<file path="src/rtl/cordic_pkg.sv">
// rtl/cordic_pkg.sv - shared CORDIC constants, atan table and FSM state encoding
//
// Used by the vectoring-mode CORDIC (cordic_vector) and the rotation-mode CORDIC.
// All angles are signed Q3.16 radians; all coordinates carry 16 fraction bits.
package cordic_pkg;

    localparam int BIT_SIZE_DEF = 18;
    localparam int FRAC_BITS    = 16;
    localparam int ANGLE_W      = 19;
    localparam int ATAN_ENTRIES = 18;

    // 1/(CORDIC gain) = 0.607254 in Q2.16
    localparam logic [17:0]               K    = 18'h09B74;
    // pi/2 in Q3.16
    localparam logic signed [ANGLE_W-1:0] PI_2 = 19'sh19220;

    typedef enum logic [2:0] {
        IDLE  = 3'd0,
        PRE   = 3'd1,
        ITER  = 3'd2,
        SCALE = 3'd3,
        DONE  = 3'd4
    } cordic_state_e;

    // atan(2^-idx) in Q3.16; iterations past the table contribute no angle.
    function automatic logic signed [ANGLE_W-1:0] atan_lut(input int idx);
        logic signed [ANGLE_W-1:0] r;
        case (idx)
            0:       r = 19'sh0C90F;
            1:       r = 19'sh076B1;
            2:       r = 19'sh03EB6;
            3:       r = 19'sh01FD5;
            4:       r = 19'sh00FFA;
            5:       r = 19'sh007FF;
            6:       r = 19'sh003FF;
            7:       r = 19'sh001FF;
            8:       r = 19'sh000FF;
            9:       r = 19'sh0007F;
            10:      r = 19'sh0003F;
            11:      r = 19'sh0001F;
            12:      r = 19'sh0000F;
            13:      r = 19'sh00007;
            14:      r = 19'sh00003;
            15:      r = 19'sh00001;
            default: r = '0;
        endcase
        return r;
    endfunction

endpackage

</file>
<file path="src/rtl/cordic_vec_stage.sv">
// rtl/cordic_vec_stage.sv - combinational single vectoring-mode CORDIC micro-rotation
//
// Ports:
//   x_i, y_i  current vector (signed, XW bits)
//   z_i       accumulated angle (signed Q3.16)
//   i_i       iteration index (shift amount and atan table index)
//   x_o, y_o  rotated vector, driven toward the +x axis
//   z_o       updated angle
module cordic_vec_stage
    import cordic_pkg::*;
#(
    parameter int XW = 20,
    parameter int CW = 5
) (
    input  logic signed [XW-1:0]      x_i,
    input  logic signed [XW-1:0]      y_i,
    input  logic signed [ANGLE_W-1:0] z_i,
    input  logic        [CW-1:0]      i_i,
    output logic signed [XW-1:0]      x_o,
    output logic signed [XW-1:0]      y_o,
    output logic signed [ANGLE_W-1:0] z_o
);

    logic signed [XW-1:0]      x_sh;
    logic signed [XW-1:0]      y_sh;
    logic signed [ANGLE_W-1:0] atan_i;

    // All three updates use the pre-iteration values of x, y and z.
    always_comb begin
        x_sh   = x_i >>> i_i;
        y_sh   = y_i >>> i_i;
        atan_i = atan_lut(int'(i_i));
        if (!y_i[XW-1]) begin
            x_o = x_i + y_sh;
            y_o = y_i - x_sh;
            z_o = z_i + atan_i;
        end else begin
            x_o = x_i - y_sh;
            y_o = y_i + x_sh;
            z_o = z_i - atan_i;
        end
    end

endmodule

</file>
<file path="src/rtl/cordic_vector.sv">
// rtl/cordic_vector.sv - iterative vectoring CORDIC: (x, y) -> magnitude, atan2(y, x)
//
// Ports:
//   clk, rst_n       clock, asynchronous active-low reset
//   init             start request (accepted in IDLE, or in DONE once done is high)
//   x_in, y_in       signed Q2.16 coordinates
//   magnitude        unsigned Q2.16 gain-compensated vector length
//   angle            signed Q3.16 atan2(y, x) in radians
//   busy             conversion in progress
//   done             magnitude/angle valid, held until the next accepted init
module cordic_vector
    import cordic_pkg::*;
#(
    parameter int ITERATIONS = 18,
    parameter int BIT_SIZE   = BIT_SIZE_DEF
) (
    input  logic                      clk,
    input  logic                      rst_n,
    input  logic                      init,
    input  logic signed [BIT_SIZE-1:0] x_in,
    input  logic signed [BIT_SIZE-1:0] y_in,
    output logic        [BIT_SIZE-1:0] magnitude,
    output logic signed [ANGLE_W-1:0]  angle,
    output logic                      busy,
    output logic                      done
);

    // Two guard bits: room for negating -2 and for the ~1.65x CORDIC gain.
    localparam int XW = BIT_SIZE + 2;
    localparam int CW = (ITERATIONS > 1) ? $clog2(ITERATIONS) : 1;
    localparam int PW = XW + 19;

    cordic_state_e state_q, state_d;

    logic        [CW-1:0]       cnt_q;
    logic signed [XW-1:0]       x_q, y_q;
    logic signed [ANGLE_W-1:0]  z_q;
    logic        [BIT_SIZE-1:0] mag_q;
    logic signed [ANGLE_W-1:0]  ang_q;
    logic                       done_q;

    logic signed [XW-1:0]       x_n, y_n;
    logic signed [ANGLE_W-1:0]  z_n;
    logic                       accept;
    logic                       is_zero;
    logic signed [PW-1:0]       prod;
    logic signed [PW-1:0]       prod_sh;
    logic        [BIT_SIZE-1:0] mag_sat;

    cordic_vec_stage #(
        .XW (XW),
        .CW (CW)
    ) u_stage (
        .x_i (x_q),
        .y_i (y_q),
        .z_i (z_q),
        .i_i (cnt_q),
        .x_o (x_n),
        .y_o (y_n),
        .z_o (z_n)
    );

    assign is_zero = (x_q == '0) && (y_q == '0);

    // Gain compensation: Q4.16 * Q2.16 -> drop 16 fraction bits, clamp to unsigned range.
    always_comb begin
        prod    = x_q * $signed({1'b0, K});
        prod_sh = prod >>> FRAC_BITS;
        if (prod_sh[PW-1]) begin
            mag_sat = '0;
        end else if (|prod_sh[PW-1:BIT_SIZE]) begin
            mag_sat = '1;
        end else begin
            mag_sat = prod_sh[BIT_SIZE-1:0];
        end
    end

    // FSM: state register
    always_ff @(posedge clk or negedge rst_n) begin
        if (!rst_n) begin
            state_q <= IDLE;
        end else begin
            state_q <= state_d;
        end
    end

    // FSM: next state
    always_comb begin
        state_d = state_q;
        case (state_q)
            IDLE:    if (accept) state_d = PRE;
            PRE:     state_d = is_zero ? SCALE : ITER;
            ITER:    if (cnt_q == CW'(ITERATIONS - 1)) state_d = SCALE;
            SCALE:   state_d = DONE;
            DONE:    if (accept) state_d = PRE;
            default: state_d = IDLE;
        endcase
    end

    // FSM: outputs. The first DONE cycle latches the result, so init there is
    // ignored (it coincides with done rising) and busy is still reported.
    always_comb begin
        accept = 1'b0;
        busy   = 1'b0;
        case (state_q)
            IDLE:    accept = init;
            PRE,
            ITER,
            SCALE:   busy = 1'b1;
            DONE: begin
                accept = init && done_q;
                busy   = !done_q;
            end
            default: ;
        endcase
    end

    // Datapath
    always_ff @(posedge clk or negedge rst_n) begin
        if (!rst_n) begin
            cnt_q  <= '0;
            x_q    <= '0;
            y_q    <= '0;
            z_q    <= '0;
            mag_q  <= '0;
            ang_q  <= '0;
            done_q <= 1'b0;
        end else if (accept) begin
            x_q    <= {{(XW - BIT_SIZE){x_in[BIT_SIZE-1]}}, x_in};
            y_q    <= {{(XW - BIT_SIZE){y_in[BIT_SIZE-1]}}, y_in};
            z_q    <= '0;
            cnt_q  <= '0;
            done_q <= 1'b0;
        end else begin
            case (state_q)
                PRE: begin
                    cnt_q <= '0;
                    // Fold left half-plane into the right half-plane so the
                    // iterations only need to cover +-pi/2.
                    if (is_zero) begin
                        x_q <= '0;
                        z_q <= '0;
                    end else if (x_q[XW-1] && !y_q[XW-1]) begin
                        x_q <= y_q;
                        y_q <= -x_q;
                        z_q <= PI_2;
                    end else if (x_q[XW-1]) begin
                        x_q <= -y_q;
                        y_q <= x_q;
                        z_q <= -PI_2;
                    end
                end
                ITER: begin
                    x_q   <= x_n;
                    y_q   <= y_n;
                    z_q   <= z_n;
                    cnt_q <= cnt_q + CW'(1);
                end
                SCALE: begin
                    x_q <= {{(XW - BIT_SIZE){1'b0}}, mag_sat};
                end
                DONE: begin
                    if (!done_q) begin
                        mag_q  <= x_q[BIT_SIZE-1:0];
                        ang_q  <= z_q;
                        done_q <= 1'b1;
                    end
                end
                default: ;
            endcase
        end
    end

    assign magnitude = mag_q;
    assign angle     = ang_q;
    assign done      = done_q;

endmodule

</file>
<file path="config.mk">
export PLATFORM = asap7
export DESIGN_NAME = cordic_vector
export DESIGN_NICKNAME = d
export VERILOG_FILES = /design/src/rtl/cordic_pkg.sv /design/src/rtl/cordic_vec_stage.sv /design/src/rtl/cordic_vector.sv
export SDC_FILE = /design/constraint.sdc
export NUM_CORES = 1
export LEC_CHECK = 0
export CELL_PAD_IN_SITES_DETAIL_PLACEMENT = 0
export CELL_PAD_IN_SITES_GLOBAL_PLACEMENT = 1
export CORE_ASPECT_RATIO = 0.9
export CORE_UTILIZATION = 52
export CORNER = TC
export CTS_CLUSTER_SIZE = 20
export DETAILED_ROUTE_END_ITERATION = 10
export DONT_BUFFER_PORTS = 1
export PLACE_DENSITY = 0.92
export SLEW_MARGIN = 10
export SYNTH_ARGS = -nofsm -noshare
export SYNTH_HDL_FRONTEND = slang
export SYNTH_SLANG_ARGS = --single-unit
</file>
<file path="constraint.sdc">
# times in ps, capacitances in fF
create_clock -name clk -period 1210 [get_ports clk]
set_input_delay 181.5 -clock clk [delete_from_list [all_inputs] [get_ports clk]]
set_output_delay 181.5 -clock clk [all_outputs]
set_load 10 [all_outputs]
</file>
**Word level (Yosys, flattened, before mapping)**

Memory sizes are Yosys's and may differ from the RTL's.
Cells that the tools add are included.

- Magnitude comparators: 0
- Reductions and logical operators: 19
- Bitwise operators: 2
- Shift-type cells: 2
- Eq/ne operators: 10
- Multipliers: 1
- Multiplexer cells: 31
- Add/subtract/negate cells: 9
- Div/mod/pow operators: 0

Operators by type and width:

| kind | count |
|---|---|
| 20-bit 2-to-1 mux | 10 |
| 19-bit 2-to-1 mux | 6 |
| 20-bit case mux with 3 select lines | 1 |
| 20-bit adder | 2 |
| 20-bit logical NOT | 2 |
| 20-bit negator | 2 |
| 20-bit case mux with 2 select lines | 1 |
| 20-bit by 5-bit >>> shifter with 20-bit output | 2 |
| 20-bit subtractor | 2 |
| 19-bit case mux with 2 select lines | 1 |
| 18-bit 2-to-1 mux | 2 |
| 20-bit by 15-bit multiplier with 35-bit output (second input constant) | 1 |
| 19-bit adder | 1 |
| 19-bit subtractor | 1 |
| 3-bit case mux with 4 select lines | 1 |
| 5-bit case mux with 2 select lines | 1 |
| 3-bit by 2-bit == test with 1-bit output (second input constant) | 2 |
| 3-bit 2-to-1 mux | 2 |
| 2-bit AND reduction | 3 |
| 3-bit AND reduction | 2 |
| 5-bit by 1-bit adder with 5-bit output (second input constant) | 1 |
| 5-bit == test (second input constant) | 1 |
| 5-bit 2-to-1 mux | 1 |
| 5-bit != test (second input constant) | 1 |
| 18 further kinds | 25 |

- Memories kept: 1
- ROM bits: 256
- Memory bits (writable): 0
- Bits of input ports: 39
- Bits in latches: 0
- Register bits after elaboration: 105
- Word-level logic and storage cells: 84

Memory list:

| memory | words | width | read ports | clocked after Yosys merged registers in | write ports | RTL line | text |
|---|---|---|---|---|---|---|---|
| (no name shown) | 16 | 16 | 1 | 0 | 0 | cordic_pkg.sv:28 | `case (idx)` |

**Depth between registers and ports, before layout**

- Word-level depth: 6
- Gate-level depth with buffers: 32

**By module**

A second synthesis with hierarchy kept.

- Cell total of the unflattened synthesis: 2,563
- Area total of the unflattened synthesis: 297.257 sq um

Modules (own cells, without submodules):

| module | times used | cells an instance | area an instance (sq um) |
|---|---|---|---|
| cordic_vector | 1 | 1,543 | 186.624 |
| cordic_vec_stage | 1 | 1,020 | 110.633 |

**Least setup slack after synthesis**

Ideal clock, no wire load.

- Kind: flip-flop to flip-flop
- Start: register cnt_q[0]
- End: register z_q[18]
- Period minus slack after synthesis: 979.5 ps
- Library setup time: 27.3 ps
- Buffers on the path: 4
- Data required time: 1,182.7 ps
- Setup slack: 230.5 ps
- Arrival time: 952.3 ps
- Cell stages (with the launch flop): 33
- Path through: DFFASRHQNx1 BUFx4f BUFx2 BUFx2 BUFx2 AND2x2 NAND2x1 OA21x2 OA21x2 XNOR2x2 AND2x2 MAJx2 MAJx2 MAJx2 MAJx2 MAJx2 MAJx2 MAJx2 FAx1 FAx1 MAJx2 MAJx2 FAx1 AO21x1 OAI21x1 MAJx2 MAJx2 AND3x1 INVx1 AND2x2 XNOR2x2 OA21x2 OAI22x1

- Cells in the longest elaborated chain, start to end: 6

RTL lines:

| element | RTL line | text |
|---|---|---|
| from (decl) | cordic_vector.sv:35 | `logic [CW-1:0] cnt_q;` |
| from (signal assigned) | cordic_vector.sv:157 | `cnt_q <= cnt_q + CW'(1);` |
| memory 16 x 16 bit * | - |  |
| 19-bit 2-to-1 mux * | cordic_pkg.sv:28 |  |
| 19-bit adder / 19-bit subtractor (equally long branches) | cordic_vec_stage.sv:36, cordic_vec_stage.sv:40 |  |
| 19-bit 2-to-1 mux * | cordic_vec_stage.sv:33 | `if (!y_i[XW-1]) begin` |
| 19-bit case mux with 2 select lines * | cordic_vector.sv:135 | `case (state_q)` |
| 19-bit 2-to-1 mux * | cordic_vector.sv:128 | `end else if (accept) begin` |
| to (signal assigned) | cordic_vector.sv:150 | `z_q <= -PI_2;` |
| to (signal assigned) | cordic_vector.sv:156 | `z_q <= z_n;` |
| to (decl) | cordic_vector.sv:37 | `logic signed [ANGLE_W-1:0] z_q;` |

Every way passes the cells marked *; elsewhere a longest branch is shown, timed or not.
A chain may end at the register's enable or synchronous reset.

**Worst setup path after layout**

- Start: register x_q[9]
- End: register x_q[8]

- Cells in the longest elaborated chain, start to end: 6

RTL lines:

| element | RTL line | text |
|---|---|---|
| from (decl) | cordic_vector.sv:36 | `logic signed [XW-1:0] x_q, y_q;` |
| from (signal assigned) | cordic_vector.sv:129 | `x_q <= {{(XW - BIT_SIZE){x_in[BIT_SIZE-1]}}, x_in};` |
| from (signal assigned) | cordic_vector.sv:144 | `x_q <= y_q;` |
| from (signal assigned) | cordic_vector.sv:148 | `x_q <= -y_q;` |
| 20-bit by 15-bit multiplier with 35-bit output | cordic_vector.sv:67 | `prod = x_q * $signed({1'b0, K});` |
| 5-bit OR reduction | cordic_vector.sv:71 | `end else if (\|prod_sh[PW-1:BIT_SIZE]) begin` |
| 18-bit 2-to-1 mux | cordic_vector.sv:71 |  |
| 18-bit 2-to-1 mux | cordic_vector.sv:69 | `if (prod_sh[PW-1]) begin` |
| 20-bit case mux with 3 select lines | cordic_vector.sv:135 |  |
| 20-bit 2-to-1 mux | cordic_vector.sv:128 |  |

Parallel ways exist; a longest one is shown, timed or not.

==> results.ini <==
[outcome]
status=finished clean

[synth]
synth_simple_gate_area_share_pct=23.5
async_flop_share_pct=100
ys_seq_area_share_pct=13.8
yosys_warnings=1
synthXorXnorAreaFrac_pct=15.5
synth_cells=2419
ys_ff_latch=105
netlist_area_um2=288
avgSynthCellArea_um2=0.119
yosys.cell_types.count=47
synthAdderAreaFrac_pct=11.0
ys.flop_type=DFFASRHQNx1
synth_comb_area_leader=compound AO/OA/AOI/OAI gates
synth_compound_area_share_pct=27.1

[clocking]
clock-root-buffer=BUFx8
cts_setup_buffers=0
numCtsBuffers=9
clockBufferDepth=2
holdBufCountCts=0
cts_resized=0
cts_tree=built
h-tree-depth=3
clkLatencyLatePin_ps=67
clkSlewWorstSetupHoldPaths_ps=24
cts.sinks=105

[floorplanning]
io_pins=78
core-area_um2=548
initial_utilization_pct=52.6
rows=82
die_w_um=26.8
die_area_um2=652
die_h_um=24.3

[routing]
wl_per_cell_um=3.00
first_pass_iters=4
drc=0
viasPerCell=8.81
vias=22600
dr.first_iter.drc_count=749
wl_mm=7.71
ant_nets=0

[placement]
dp_hpwl_mm=5.88
gp_congestion=0.643
port_buffers=0

[worst_setup_path]
path_delay_family=simple AND/OR/NAND/NOR gates
cp_max_fo=23
required_ps=1256
endpoint_kind=flop
max_stage_delay_ps=88
path_buf_inv=5
critPathSlowestCell=FAx1
cp.arrival_ps=1082
crit_type=reg2reg
start_kind=flop

[cells_and_area]
diodes=0
drive_above_1_share_pct=36.7
nets=2559
syn_to_final_growth_pct=1.07
fillers=2844

[grt]
gr-usage-all-layers_pct=13.9
grt_pass1_vias=19600
grt_pass1_wl_mm=11.3
grt_max_degree=106
grt_remaining_overflow=0

[timing]
rsz0062_at_grt=false
tns_ps=0
fin_worst_skew_ps=7.09
slew_violations=0
hold_viol=0
finalSetupViolCount=0
max_freq_mhz=965
tightest_slew_ps=261
maxSlewHeadroom_pct=18.3
finalCritPeriodShare_pct=85.6
period_needed_ps=1036

[worst_hold_path]
holdCritPathClass=reg2reg

[run]
maxCapViolations=0

area by class of cell:
class,instances,area (µm²),area share [%]
clock inverters,7,1.79,0.616
inverters,288,12.6,4.35
flip-flops and latches,105,39.8,13.7
repair buffers,39,3.59,1.23
tie cells,105,4.59,1.58
multi-input cells,1849,222,76.4
clock buffers,9,1.57,0.541
well taps,164,4.78,1.64
cells by family (layout without fill, tap and decap cells):
group	count (synthesis)	after routing
fa+ha+maj	173	173
flops	105	105
other cells	1	105
simple gates	739	739
xor+xnor	279	279
buf+inv	464	343
compound gates	658	658
registers in the layout (all words and copies together), names as in the netlist:
signal / flops
state_q: 3
x_q: 20
magnitude: 18
angle: 19
cnt_q: 5
y_q: 20
done: 1
z_q: 19
final timing paths:
check                           slack, ps     from   endpoint  cells past startpoint
min in group asynchronous              87    rst_n  angle[13]                      0
worst max register to register        174   x_q[9]     x_q[8]                     25
max in group asynchronous            1068    rst_n    x_q[13]                      0
worst max-delay path                  174   x_q[9]     x_q[8]                     25
worst min register to register         57  z_q[10]    z_q[10]                      1
worst min-delay path                   57  z_q[10]    z_q[10]                      1
cell usage in the layout, fill, tap and decap left out, types with 20 or more instances in the layout:
cell | netlist | final
NOR3x1 | 20 | 20
AND2x2 | 118 | 118
OAI21x1 | 49 | 49
FAx1 | 123 | 123
AO221x1 | 49 | 49
AO21x1 | 150 | 150
NOR2x1 | 114 | 114
DFFASRHQNx1 | 105 | 105
NAND2x1 | 201 | 201
OA211x2 | 114 | 114
MAJx2 | 50 | 50
XNOR2x2 | 203 | 203
XOR2x2 | 75 | 75
OR2x2 | 67 | 67
OR4x1 | 25 | 25
INVx1 | 285 | 285
TIEHIx1 | 1 | 105
OA21x2 | 151 | 151
BUFx3 | 6 | 36
OR3x1 | 79 | 79
AND3x1 | 73 | 73
cells in the mapped netlist, drive strengths merged, types with 3 or more instances:
| cell type | instances | area (µm²) |
|---|---|---|
| AND2 | 118 | 10.3 |
| XNOR2 | 204 | 32.7 |
| OR3 | 79 | 6.91 |
| AO21 | 150 | 13.1 |
| NOR3 | 20 | 3.21 |
| OAI22 | 16 | 2.33 |
| FA | 123 | 25.1 |
| NAND3 | 6 | 0.962 |
| AOI221 | 9 | 1.84 |
| MAJ | 50 | 6.56 |
| NOR2 | 114 | 9.97 |
| AO31 | 6 | 1.40 |
| XOR2 | 75 | 12.0 |
| OAI21 | 49 | 5.72 |
| OA31 | 9 | 1.97 |
| OR4 | 26 | 2.67 |
| AOI21 | 19 | 2.22 |
| AND4 | 18 | 1.84 |
| OA21 | 151 | 15.4 |
| OR5 | 7 | 0.816 |
| BUF | 176 | 13.2 |
| OA33 | 3 | 0.437 |
| AOI211 | 19 | 3.32 |
| AO32 | 17 | 1.98 |
| AO22 | 18 | 2.36 |
| AO221 | 49 | 7.14 |
| OR2 | 67 | 5.86 |
| NAND2 | 201 | 17.6 |
| DFFASRHQN | 105 | 39.8 |
| INV | 288 | 12.6 |
| OA211 | 114 | 13.3 |
| AND5 | 10 | 1.17 |
| AO211 | 13 | 3.03 |
| AND3 | 73 | 6.39 |
| AOI22 | 3 | 0.437 |
| OA22 | 9 | 1.31 |
metal layers:
| layer | wire length [µm] | vias to the layer above | share of wire [%] | track usage, % |
|---|---|---|---|---|
| M4 | 1360 | 170 | 18 | 6.03 |
| M1 | - | 7806 | - | - |
| M2 | 2550 | 12500 | 33 | 32.3 |
| M5 | 133 | 8 | 1.7 | 1.86 |
| M7 | 0 | - | 0 | 0 |
| M3 | 3650 | 2084 | 47 | 27.7 |
| M6 | 6 | 0 | 0.078 | 0 |
stage by stage:
stage / util [%] / hold slack [ps] / instance area [µm²] / setup WS [ps] / instances
after floorplan: - / 55.0 / 292 / 230 / 2523
after global placement: 52.5 / 56.7 / 288 / 198 / 2550
after detailed placement: 52.5 / 57.3 / 288 / 187 / 2550
after CTS: 53.1 / 56.6 / 291 / 184 / 2566
after global routing: 53.1 / 57.7 / 291 / 132 / 2566
final: 53.1 / 56.8 / 291 / 174 / 2566
Power is not shown: default switching activity piles up to over one toggle a cycle in this logic, so the estimate is an artifact.
